<file path="config.mk">
export PLATFORM = asap7
export DESIGN_NAME = tt_um_ay5876_moore_machine
export DESIGN_NICKNAME = d
export VERILOG_FILES = /design/src/rtl/tt_moore_pkg.sv /design/src/rtl/moore_1011_fsm.sv /design/src/rtl/tt_um_ay5876_moore_machine.sv
export SDC_FILE = /design/constraint.sdc
export NUM_CORES = 1
export LEC_CHECK = 0
export ABC_AREA = 1
export BUFFER_PORTS_ARGS = -buffer_cell BUFx2_ASAP7_75t_R
export CORE_MARGIN = 1
export CORE_UTILIZATION = 46
export CORNER = TC
export DETAILED_ROUTE_END_ITERATION = 7
export GPL_TIMING_DRIVEN = 0
export PLACE_DENSITY_LB_ADDON = 0.25
export SLEW_MARGIN = 10
export SYNTH_ARGS = -nofsm -noshare
export SYNTH_HDL_FRONTEND = slang
export SYNTH_SLANG_ARGS = --single-unit
</file>
<file path="constraint.sdc">
# times in ps, capacitances in fF
create_clock -name clk -period 240 [get_ports clk]
set_input_delay 12 -clock clk [delete_from_list [all_inputs] [get_ports clk]]
set_output_delay 12 -clock clk [all_outputs]
set_load 5 [all_outputs]
</file>
<file path="src/rtl/tt_moore_pkg.sv">
// Shared types and constants for the 1011 Moore sequence detector tile.
package tt_moore_pkg;

  // ui_in bit positions
  localparam int unsigned DIN     = 0;
  localparam int unsigned VALID   = 1;
  localparam int unsigned CLR     = 2;

  localparam int unsigned STATE_W = 3;
  localparam int unsigned COUNT_W = 4;

  // Each state is named for the pattern prefix matched so far.
  // S4 means a full "1011" was matched.
  typedef enum logic [STATE_W-1:0] {
    S0 = 3'd0,
    S1 = 3'd1,
    S2 = 3'd2,
    S3 = 3'd3,
    S4 = 3'd4
  } state_t;

endpackage

</file>
<file path="src/rtl/moore_1011_fsm.sv">
// Moore FSM that detects the serial pattern 1011 and allows overlapping matches.
// Ports:
//   clk, rst_n : clock and asynchronous active-low reset
//   en         : when low, every register holds its value
//   clr        : synchronous clear to S0 (only acts when en is high, and wins over adv)
//   adv        : sample din on this edge
//   din        : serial data bit
//   state      : registered state code
//   detect     : registered flag, high whenever the state is S4
//   hit_c      : combinational, high when this edge enters S4 from any other state
module moore_1011_fsm
  import tt_moore_pkg::*;
(
  input  logic               clk,
  input  logic               rst_n,
  input  logic               en,
  input  logic               clr,
  input  logic               adv,
  input  logic               din,
  output logic [STATE_W-1:0] state,
  output logic               detect,
  output logic               hit_c
);

  state_t state_q;
  state_t state_d;
  logic   detect_q;

  // State register. detect is registered next to it, so no path from ui_in reaches it.
  always_ff @(posedge clk or negedge rst_n) begin
    if (!rst_n) begin
      state_q  <= S0;
      detect_q <= 1'b0;
    end else begin
      state_q  <= state_d;
      detect_q <= (state_d == S4);
    end
  end

  // Next-state logic
  always_comb begin
    state_d = state_q;
    hit_c   = 1'b0;
    if (en) begin
      if (clr) begin
        state_d = S0;
      end else begin
        unique case (state_q)
          S0: if (adv) state_d = din ? S1 : S0;
          S1: if (adv) state_d = din ? S1 : S2;
          S2: if (adv) state_d = din ? S3 : S0;
          S3: if (adv) state_d = din ? S4 : S2;
          S4: if (adv) state_d = din ? S1 : S2;
          // Codes 5..7 return to idle on any enabled edge.
          default: state_d = S0;
        endcase
      end
    end
    hit_c = (state_d == S4) && (state_q != S4);
  end

  assign state  = STATE_W'(state_q);
  assign detect = detect_q;

endmodule

</file>
<file path="src/rtl/tt_um_ay5876_moore_machine.sv">
// TinyTapeout tile: serial 1011 detector with a detection counter.
// Ports:
//   clk, rst_n : clock and asynchronous active-low reset
//   ena        : tile enable; when low, the FSM and the counter hold
//   ui_in      : [0] data, [1] valid, [2] synchronous clear, [7:3] unused
//   uo_out     : [2:0] state, [3] detect, [7:4] detection count
//   uio_*      : unused; every pin is held as an input that drives 0
module tt_um_ay5876_moore_machine
  import tt_moore_pkg::*;
(
  input  logic       clk,
  input  logic       rst_n,
  input  logic       ena,
  input  logic [7:0] ui_in,
  output logic [7:0] uo_out,
  input  logic [7:0] uio_in,
  output logic [7:0] uio_out,
  output logic [7:0] uio_oe
);

  logic               clr;
  logic               adv;
  logic               hit_c;
  logic               detect;
  logic [STATE_W-1:0] state;
  logic [COUNT_W-1:0] count_q;

  // Clear takes priority over valid. ena gates both of them.
  assign clr = ena & ui_in[CLR];
  assign adv = ena & ui_in[VALID] & ~ui_in[CLR];

  moore_1011_fsm u_fsm (
    .clk    (clk),
    .rst_n  (rst_n),
    .en     (ena),
    .clr    (clr),
    .adv    (adv),
    .din    (ui_in[DIN]),
    .state  (state),
    .detect (detect),
    .hit_c  (hit_c)
  );

  // Detection counter. It wraps from 15 to 0 and does not saturate.
  always_ff @(posedge clk or negedge rst_n) begin
    if (!rst_n) begin
      count_q <= '0;
    end else if (clr) begin
      count_q <= '0;
    end else if (hit_c) begin
      count_q <= count_q + COUNT_W'(1);
    end
  end

  assign uo_out  = {count_q, detect, state};
  assign uio_out = 8'h00;
  assign uio_oe  = 8'h00;

  logic unused_ok;
  assign unused_ok = &{1'b0, uio_in, ui_in[7:3]};

endmodule

</file>
## Word level (Yosys, flattened, before mapping)

Index checks and enable logic that the tools add are counted.

| word-level totals | value |
|---|---|
| register bits | 8 |
| latch bits | 0 |
| memory bits (writable) | 0 |
| memory bits (read-only) | 0 |
| input bits | 19 |
| logic and storage cells | 31 |
| memories | 0 |

| operators by class | value |
|---|---|
| $add $sub $neg | 1 |
| $mul | 0 |
| div/mod/pow operators | 0 |
| order comparisons | 0 |
| equality and inequality tests | 6 |
| shifts and indexed selects | 0 |
| muxes and demuxes | 13 |
| bitwise logic cells | 4 |
| reductions and logical operators | 4 |

Operators by type and width:

| operator | number |
|---|---|
| 2-to-1 mux 3 bit | 7 |
| case mux 3 bit (4 select lines) | 1 |
| 2-to-1 mux 4 bit | 2 |
| equality test 3 x 2 -> 1 bit, second input constant | 2 |
| equality test 3 bit, second input constant | 2 |
| adder 4 x 1 -> 4 bit, second input constant | 1 |
| 2-to-1 mux 2 bit | 2 |
| AND 1 bit | 3 |
| equality test 3 x 1 -> 1 bit, second input constant | 1 |
| zero test 3 bit | 1 |
| != test 3 bit, second input constant | 1 |
| nonzero test 2 bit | 1 |
| OR reduction 2 bit | 1 |
| logical AND 1 bit | 1 |
| 2-to-1 mux 1 bit | 1 |
| inverter 1 bit | 1 |

## Depth between registers and ports, before layout

Gate-level depths: netlist of run 1.

| depth | value |
|---|---|
| depth in word-level cells | 10 |
| gate-level depth with buffers | 6 |

## Cells and area by module

Synthesis of run 1 repeated with hierarchy kept, for this count alone.

| unflattened totals | value |
|---|---|
| cells, all modules | 88 |
| area total of the unflattened synthesis | 10.425 sq um |

By module, submodules not included:

| module | instances | cells each | area each (sq um) | seq. area each (sq um) |
|---|---|---|---|---|
| moore_1011_fsm | 1 | 45 | 5.453 | 1.516 |
| tt_um_ay5876_moore_machine | 1 | 43 | 4.972 | 1.516 |

## Worst setup path before layout of run 1

No wires, ideal clock.

| timing path | value |
|---|---|
| path kind | register -> register |
| from | register u_fsm.state_q[2], in the netlist u_fsm.state[2] |
| to | register count_q[0] |
| library setup time | 27.3 ps |
| arrival time | 202.2 ps |
| required time | 212.7 ps |
| slack | 10.5 ps |
| cell stages (with the launch flop) | 6 |
| path buffers | 0 |
| clock period less this slack | 229.5 ps |
| cells stage by stage | DFFASRHQNx1 -> INVx3 -> NOR3x1 -> AOI21x1 -> NAND2x1 -> OAI21x1 |

| on the way | value |
|---|---|
| word-level cells in the longest chain between the ends | 8 |

Ends and longest elaborated chain:

| item | RTL line | text |
|---|---|---|
| from (decl) | moore_1011_fsm.sv:25 | `state_t state_q;` |
| from (signal assigned) | moore_1011_fsm.sv:35 | `state_q <= state_d;` |
| equality test 3 x 1 -> 1 bit or equality test 3 bit (tied branches) | moore_1011_fsm.sv:48 | `unique case (state_q)` |
| OR reduction 2 bit (no line) | n/a |  |
| case mux 3 bit (4 select lines) | moore_1011_fsm.sv:48 |  |
| 2-to-1 mux 3 bit | moore_1011_fsm.sv:45 | `if (clr) begin` |
| 2-to-1 mux 3 bit | moore_1011_fsm.sv:44 | `if (en) begin` |
| equality test 3 bit | moore_1011_fsm.sv:59 | `hit_c = (state_d == S4) && (state_q != S4);` |
| logical AND 1 bit * | moore_1011_fsm.sv:59 |  |
| nonzero test 2 bit (no line) * | n/a |  |
| to (signal assigned) | tt_um_ay5876_moore_machine.sv:51 | `count_q <= count_q + COUNT_W'(1);` |
| to (decl) | tt_um_ay5876_moore_machine.sv:26 | `logic [COUNT_W-1:0] count_q;` |

Every way passes the cells marked *; elsewhere a longest branch is shown, timed or not.
A chain may end at the register's enable or synchronous reset.

## Worst setup path after layout of run 1

| timing path | value |
|---|---|
| from | register u_fsm.state_q[2], in the netlist u_fsm.state[2] |
| to | register count_q[2] |

Same word-level chain as after synthesis.

==> impl_metrics.yaml, run 1 <==
setup_path:
  start_kind: "flip-flop"
  cp_max_fo: 8
  path_class: "reg2reg"
  rr_endpoint: "count_q[2]$_DFFE_PN0P_"
  r2r_setup_slack_ps: 11
  endpoint_kind: "flip-flop"
  r2r_start: "u_fsm.state[2]$_DFF_PN0_"
  rr_worst_depth: 5
  timing.critical_path.required_ps: 257
  critPathCapture: "count_q[2]$_DFFE_PN0P_"
  cp-startpoint: "u_fsm.state[2]$_DFF_PN0_"
  critPathArrivalTime_ps: 246
run_status:
  status: "completed"
power:
  vdd_drop_max_mv: 2.64
  leakage_nw: 10.9
  power.density_mw_per_mm2: 9460
cts:
  numCtsBuffers: 3
  cts_resized: 0
  htreeDepth: 1
  clock-sinks: 8
  cts.clk_slew.worst_paths_ps: 16
  cts_setup_buffers: 0
  clock_tree.buffer_depth: 2
  root_buffer: "BUFx2"
  cts_tree: "done"
  clk_latency_ps: 37
die:
  die_y_um: 6.77
  die_area_um2: 45.8
  core.rowCount: 17
  start_util_pct: 48.5
  ios: 43
  die_w_um: 6.77
  core_area_um2: 21.6
routing:
  initialDrtViolationCount: 10
  viasPerCell: 4.62
  routed_wl_um: 169
  wl_m2_um: 52
  route.detailed.drc: 0
  wl_m3_um: 80
  wl_m4_um: 26
  wl_per_cell_um: 1.02
  vias: 762
  firstDrtPassIters: 3
  postRouteAntennaNets: 0
run:
  drv_cap: 0
placed_design:
  hpwl_um: 150
  gp_congestion: 0.484
  io_buffer_count: 13
  dpl-instance-area_um2: 13.4
timing:
  setup-violations-final: 0
  rsz0062_at_grt: "false"
  skew_ps: 2.61
  timing.final.crit_share_pct: 95.6
  fin_tns_setup_ps: 0
  slew_headroom_pct: 71.7
  max_freq_mhz: 4360
  slew_violations: 0
  finalHoldViolations: 0
  finalCriticalPeriod_ps: 229
  hold_ws_ps: 1.36
  tightest_slew_ps: 90.6
synthesis:
  syn_area_um2: 10.5
  yosysUniqueCellTypes: 22
  synth_cells: 91
  yosys_register_bits: 8
  syn_avg_cell_area_um2: 0.115
  ys_warn_count: 1
  ys_seq_area_share_pct: 29.0
min_path:
  hp-class: "in2async"
global_routing:
  grt_pass1_wl_um: 280
  overflow: 0
  grt_start_max_net_pins: 9
  grt.total_usage_pct: 4.92
  grt_pass1_vias: 758
cells_and_area:
  flow.area_growth_from_synthesis_pct: 31.2
  layout-drive-gt1-share_pct: 34.4
  mostFrequentLayoutCell: "BUFx2"
  fin_nets: 152
  num_antenna_cells: 0
  final_area_um2: 13.7
  final_cell_mix: "BUFx2 (35), TIELOx1 (16), NAND2x1 (12), INVx1 (11), OAI21x1 (10)"
## per-layer routing
| layer | global-route usage (%) | vias to the layer above | part of all wire [%] |
|---|---|---|---|
| M1 | - | 321 | - |
| M2 | 8.28 | 385 | 31 |
| M3 | 9.74 | 40 | 47 |
| M4 | 4.33 | 16 | 15 |
| M5 | 1.97 | 0 | 5.9 |
| M6 | 0 | 0 | 0 |
| M7 | 0 | - | 0 |
## sequential cells by signal, summed over array words and instances, names as in the netlist
name,count
count_q,4
u_fsm.detect,1
u_fsm.state,3
## cell type report
cell class,count,area (µm²)
Tap cell,34,0.991
Timing Repair Buffer,15,1.09
Sequential cell,8,3.03
Multi-Input combinational cell,49,5.34
Inverter,15,0.758
Tie cell,24,1.05
Fill cell,133,7.84
Clock buffer,3,0.219
Buffer,17,1.24
## Yosys cell counts
library cell / number / share of area [%]
OR3x1: 2 / 1.7
AND2x2: 2 / 1.7
INVx2: 2 / 1.1
NOR3x1: 1 / 1.5
TIELOx1: 1 / 0.42
DFFASRHQNx1: 8 / 29
INVx3: 1 / 0.70
XOR2x2: 2 / 3.1
AOI21x1: 5 / 5.6
NOR2x2: 1 / 1.4
NAND3x1: 1 / 1.5
NAND3x2: 1 / 2.8
INVx1: 11 / 4.6
BUFx2: 17 / 12
NOR2x1: 6 / 5.0
INVx4: 1 / 0.84
NAND2x1: 12 / 10
TIEHIx1: 1 / 0.42
AOI22x1: 1 / 1.4
AND3x1: 1 / 0.84
OAI21x1: 10 / 11
AO21x1: 4 / 3.3
## worst min-delay path by stage
stage,from,endpoint,depth (start not counted)
after detailed placement,rst_n,count_q[2]$_DFFE_PN0P_,1
after global routing,rst_n,u_fsm.state[1]$_DFF_PN0_,3
after global placement,rst_n,count_q[2]$_DFFE_PN0P_,1
after floorplan,rst_n,count_q[0]$_DFFE_PN0P_,0
final,rst_n,u_fsm.state[1]$_DFF_PN0_,3
after CTS,rst_n,count_q[2]$_DFFE_PN0P_,3
## kinds of logic (layout without fill, tap and decap cells)
family                 Yosys count  after routing  synth area share (%)
AND/OR/NAND/NOR                 27             27                  26.5
XOR/XNOR                         2              2                  3.07
buffers and inverters           32             50                  19.1
AO/OA/AOI/OAI                   20             20                  21.5
flip-flops                       8              8                  29.0
other                            2             24                 0.837
## worst max-delay path, cell delays in order (launching register included)
cell and delay [ps]:
DFFASRHQNx1 74, INVx3 22, NOR3x1 26, AOI21x1 53, NAND2x1 21, OAI21x1 11
## report_power, final
part | switching (mW) | internal, mW
clock | 0.0128 | 0.0128
combinational | 0.0417 | 0.0239
sequential | 0.00535 | 0.0332
## timing repair
item,in CTS,in global routing
hold endpoints to repair,8,0
endpoints found under the setup margin,0,0
hold buffers,2,0
## per-stage QoR
step           util [%]  worst slack (ps)  cells  total power [mW]
3_3_place_gp       61.9              12.0    160             0.103
4_1_cts            63.6              9.82    165             0.130
6_report           63.6              10.7    165             0.130
5_1_grt            63.6              3.54    165             0.135
3_5_place_dp       61.9              8.80    160             0.104
2_1_floorplan         -              10.5    113            0.0920
No activity file was read; power rests on OpenSTA's default activity.
==> run 2: changes to the inputs <==
--- a/config.mk
+++ b/config.mk
@@ -6,7 +6,7 @@
 export NUM_CORES = 1
 export LEC_CHECK = 0
 export ABC_AREA = 1
-export BUFFER_PORTS_ARGS = -buffer_cell BUFx2_ASAP7_75t_R
+export BUFFER_PORTS_ARGS = -buffer_cell BUFx3_ASAP7_75t_R
 export CORE_MARGIN = 1
 export CORE_UTILIZATION = 46
 export CORNER = TC
==> impl_metrics.yaml, run 2 (synthesis gave the netlist of run 1 again) <==
die:
  ios: 43
  die_w_um: 6.77
  die_area_um2: 45.8
  core.rowCount: 17
  start_util_pct: 48.5
  die_y_um: 6.77
  core_area_um2: 21.6
timing:
  slew_violations: 0
  skew_ps: 2.64
  fin_tns_setup_ps: 0
  finalCriticalPeriod_ps: 227
  tightest_slew_ps: 83.4
  timing.final.crit_share_pct: 94.5
  finalHoldViolations: 0
  slew_headroom_pct: 73.9
  max_freq_mhz: 4410
  setup-violations-final: 0
  rsz0062_at_grt: "false"
run_status:
  status: "completed"
placed_design:
  hpwl_um: 158
  place_inst: 160
  gp_congestion: 0.483
  io_buffer_count: 13
power:
  vdd_drop_max_mv: 2.87
  clock_power_share_pct: 19.0
  power.share.switching_pct: 45.4
  switching_power_mw: 0.0608
  internal_power_mw: 0.0731
  p_comb_share_pct: 52.1
  power.share.sequential_pct: 28.9
  leakage_nw: 11.8
  power.density_mw_per_mm2: 9460
routing:
  route.detailed.drc: 0
  postRouteAntennaNets: 0
  routed_wl_um: 179
  wl_m3_um: 87
  initialDrtViolationCount: 3
  wl_m4_um: 23
  top_layer: "M5"
  viasPerCell: 4.67
  wl_m2_um: 55
  firstDrtPassIters: 2
  vias: 784
  wl_per_cell_um: 1.07
cts:
  numCtsBuffers: 3
  clk_latency_ps: 37
  cts_tree: "done"
  htreeDepth: 1
  clock_tree.buffer_depth: 2
  clock-sinks: 8
  cts.clk_slew.worst_paths_ps: 16
  root_buffer: "BUFx2"
setup_path:
  critPathCapture: "count_q[1]$_DFFE_PN0P_"
  path_class: "reg2reg"
  timing.critical_path.required_ps: 256
  endpoint_kind: "flip-flop"
  cp_max_fo: 8
  cp-startpoint: "u_fsm.state[2]$_DFF_PN0_"
  r2r_start: "u_fsm.state[2]$_DFF_PN0_"
  r2r_setup_slack_ps: 13
  rr_worst_depth: 5
  rr_endpoint: "count_q[1]$_DFFE_PN0P_"
  start_kind: "flip-flop"
  critPathArrivalTime_ps: 242
cells_and_area:
  final-seq-area_um2: 3.03
  mostFrequentLayoutCell: "BUFx2"
  multi_input_area_um2: 5.34
  layout-drive-gt1-share_pct: 35.8
  final_cells: 168
  n_fill_cell: 126
  max_flop_register: "count_q"
  largest_reg_flops: 4
  fin_nets: 155
  num_antenna_cells: 0
  flow.area_growth_from_synthesis_pct: 35.4
  final_cell_mix: "BUFx2 (23), TIELOx1 (16), BUFx3 (15), NAND2x1 (12), INVx1 (11)"
global_routing:
  grt.total_usage_pct: 5.21
  overflow: 0
  grt_start_max_net_pins: 9
  grt_pass1_wl_um: 291
  grt_pass1_vias: 794
run:
  drv_cap: 0
min_path:
  hp-class: "in2reg"
==> run 2: cell types whose count changed in the layout (fill, tap and decap cells not counted) <==
cell / change
BUFx3: +15
BUFx2: -12
==> run 2: worst min path at each step <==
stage	slack, ps	start	cells after the start	end
finish	7	ui_in[2]	3	count_q[0]$_DFFE_PN0P_
global route	6	ui_in[2]	3	count_q[0]$_DFFE_PN0P_
CTS	7	ui_in[2]	3	count_q[0]$_DFFE_PN0P_
detailed placement	8	rst_n	1	count_q[2]$_DFFE_PN0P_
global placement	8	rst_n	1	count_q[2]$_DFFE_PN0P_
floorplan	-9	rst_n	0	count_q[0]$_DFFE_PN0P_
==> run 2: metal layers <==
| layer | global-route usage, % | vias up |
|---|---|---|
| M3 | 11.0 | 52 |
| M1 | - | 327 |
| M4 | 3.46 | 16 |
| M6 | 0 | 0 |
| M7 | 0 | - |
| M5 | 2.56 | 0 |
| M2 | 8.58 | 389 |
==> run 2: timing repair <==
item / CTS / global route
setup buffers: 0 / 2
hold buffers: 3 / 0
resized for setup: 0 / 0
hold endpoints to repair: 8 / 0
setup endpoints to repair: 0 / 2
==> run 2: area by class of cell <==
type	instances	area share, %
Timing Repair Buffer	18	10.8
Multi-Input combinational cell	49	37.7
Inverter	15	5.36
Sequential cell	8	21.4
Buffer	17	8.75
Clock buffer	3	1.54
Tie cell	24	7.42
Tap cell	34	7.00
==> run 2: stage by stage <==
step | hold slack [ps] | cell area (µm²) | total power [mW] | utilization (%) | setup slack (ps)
floorplan | -9.16 | 11.4 | 0.0920 | - | 10.5
global placement | 8.06 | 13.5 | 0.106 | 62.8 | 11.6
detailed placement | 8.04 | 13.5 | 0.107 | 62.8 | 9.63
CTS | 6.96 | 14.0 | 0.133 | 64.8 | 7.97
global route | 5.62 | 14.2 | 0.139 | 65.7 | 3.24
finish | 7.06 | 14.2 | 0.134 | 65.7 | 13.2
==> run 2: power groups by stage <==
stage / registers, mW / logic (mW) / clock network [mW]
3_5_place_dp: 0.0393 / 0.0677 / 0
2_1_floorplan: 0.0385 / 0.0535 / 0
5_1_grt: 0.0391 / 0.0724 / 0.0272
3_3_place_gp: 0.0391 / 0.0669 / 0
4_1_cts: 0.0387 / 0.0689 / 0.0253
6_report: 0.0388 / 0.0698 / 0.0254
==> run 2: critical path, stage by stage (launching register included) <==
cell and delay [ps]:
DFFASRHQNx1 74, INVx3 22, NOR3x1 25, AOI21x1 50, NAND2x1 21, OAI21x1 11
==> run 3: changes to the inputs <==
--- a/config.mk
+++ b/config.mk
@@ -12,7 +12,7 @@
 export CORNER = TC
 export DETAILED_ROUTE_END_ITERATION = 7
 export GPL_TIMING_DRIVEN = 0
-export PLACE_DENSITY_LB_ADDON = 0.25
+export PLACE_DENSITY_LB_ADDON = 0.3
 export SLEW_MARGIN = 10
 export SYNTH_ARGS = -nofsm -noshare
 export SYNTH_HDL_FRONTEND = slang
==> impl_metrics.yaml, run 3 (synthesis gave the netlist of run 1 again) <==
cts:
  root_buffer: "BUFx2"
  htreeDepth: 1
  clock_tree.buffer_depth: 2
  numCtsBuffers: 3
  clk_latency_ps: 38
  clock-sinks: 8
  cts_tree: "done"
  cts.clk_slew.worst_paths_ps: 15
  cts_resized: 0
cells_and_area:
  largest_reg_flops: 4
  utilization_pct: 66.1
  fin_nets: 156
  num_antenna_cells: 0
  final_cells: 169
  max_flop_register: "count_q"
  flow.area_growth_from_synthesis_pct: 36.3
  mostFrequentLayoutCell: "BUFx2"
  layout-drive-gt1-share_pct: 36.3
  final_area_um2: 14.2
  final_cell_mix: "BUFx2 (23), TIELOx1 (16), BUFx3 (16), NAND2x1 (12), INVx1 (11)"
setup_path:
  start_kind: "flip-flop"
  critPathArrivalTime_ps: 242
  path_class: "reg2reg"
  cp_max_fo: 8
  cpMaxStageDelayCell: "DFFASRHQNx1"
  path_cells: "INVx3, NOR3x1, AOI21x1, NAND2x1, OAI21x1"
  endpoint_kind: "flip-flop"
  timing.critical_path.required_ps: 257
  slowest_delay_ps: 74
die:
  core_area_um2: 21.6
  die_y_um: 6.77
  die_w_um: 6.77
  start_util_pct: 48.5
  die_area_um2: 45.8
  core.rowCount: 17
  ios: 43
timing:
  layout_setup_ws_ps: 15.4
  slew_violations: 0
  hold_ws_ps: 7.08
  rsz0062_at_grt: "false"
  tightest_slew_ps: 81.3
  finalCriticalPeriod_ps: 225
  finalHoldViolations: 0
  slew_headroom_pct: 74.6
  max_freq_mhz: 4450
  skew_ps: 1.77
  timing.final.crit_share_pct: 93.6
  fin_tns_setup_ps: 0
  setup-violations-final: 0
power:
  power.density_mw_per_mm2: 9410
  vdd_drop_max_mv: 2.34
  leakage_nw: 12.0
  power_mw: 0.134
routing:
  vias: 773
  routed_wl_um: 180
  firstDrtPassIters: 2
  initialDrtViolationCount: 5
  postRouteAntennaNets: 0
  wl_per_cell_um: 1.07
  route.detailed.drc: 0
  viasPerCell: 4.57
global_routing:
  overflow: 0
  grt.total_usage_pct: 5.36
  grt_start_max_net_pins: 9
  grt_pass1_wl_um: 303
  grt_pass1_vias: 793
placed_design:
  place_ws_ps: 8.32
  place_inst: 160
  io_buffer_count: 13
  gp_congestion: 0.490
  hpwl_um: 151
  dpl-instance-area_um2: 13.5
run_status:
  status: "completed"
min_path:
  hp-class: "in2reg"
run:
  drv_cap: 0
run 3: final cells by class:
type / count / area, µm²
Buffer: 17 / 1.24
Sequential cell: 8 / 3.03
Clock buffer: 3 / 0.219
Tie cell: 24 / 1.05
Fill cell: 138 / 7.32
Timing Repair Buffer: 19 / 1.62
Tap cell: 34 / 0.991
Inverter: 15 / 0.758
Multi-Input combinational cell: 49 / 5.34
run 3: metal layers:
| layer | vias up | wire length, µm | track usage [%] |
|---|---|---|---|
| M1 | 329 | - | - |
| M2 | 385 | 55 | 9.51 |
| M3 | 43 | 89 | 11.1 |
| M4 | 16 | 26 | 4.33 |
| M5 | 0 | 9 | 1.28 |
| M6 | 0 | 0 | 0 |
| M7 | - | 0 | 0 |
run 3: timing repair:
item | in CTS | in global routing
setup endpoints to repair | 0 | 2
hold buffers | 3 | 0
setup buffers | 0 | 3
hold endpoints to repair | 8 | 0
run 3: path summary, 6_finish.rpt:
kind / endpoint / depth (start not counted) / slack (ps) / from
max: count_q[1]$_DFFE_PN0P_ / 5 / 15 / u_fsm.state[2]$_DFF_PN0_
min: count_q[0]$_DFFE_PN0P_ / 3 / 7 / ui_in[2]
max reg2reg: count_q[1]$_DFFE_PN0P_ / 5 / 15 / u_fsm.state[2]$_DFF_PN0_
min reg2reg: count_q[3]$_DFFE_PN0P_ / 3 / 86 / count_q[3]$_DFFE_PN0P_
max in group asynchronous: count_q[3]$_DFFE_PN0P_ / 4 / 208 / rst_n
min in group asynchronous: count_q[2]$_DFFE_PN0P_ / 4 / 18 / rst_n
run 3: critical path: cells and delay by family (launching register included):
kind	cells	cell delay, ps
flops	1	74
buf+inv	1	22
compound gates	2	59
simple gates	2	46
run 3: power by group:
group          leakage, nW  total [mW]  internal, mW  switching [mW]
Sequential            1.19      0.0385        0.0332         0.00527
Clock                0.205      0.0257        0.0128          0.0129
Combinational         10.6      0.0699        0.0274          0.0425
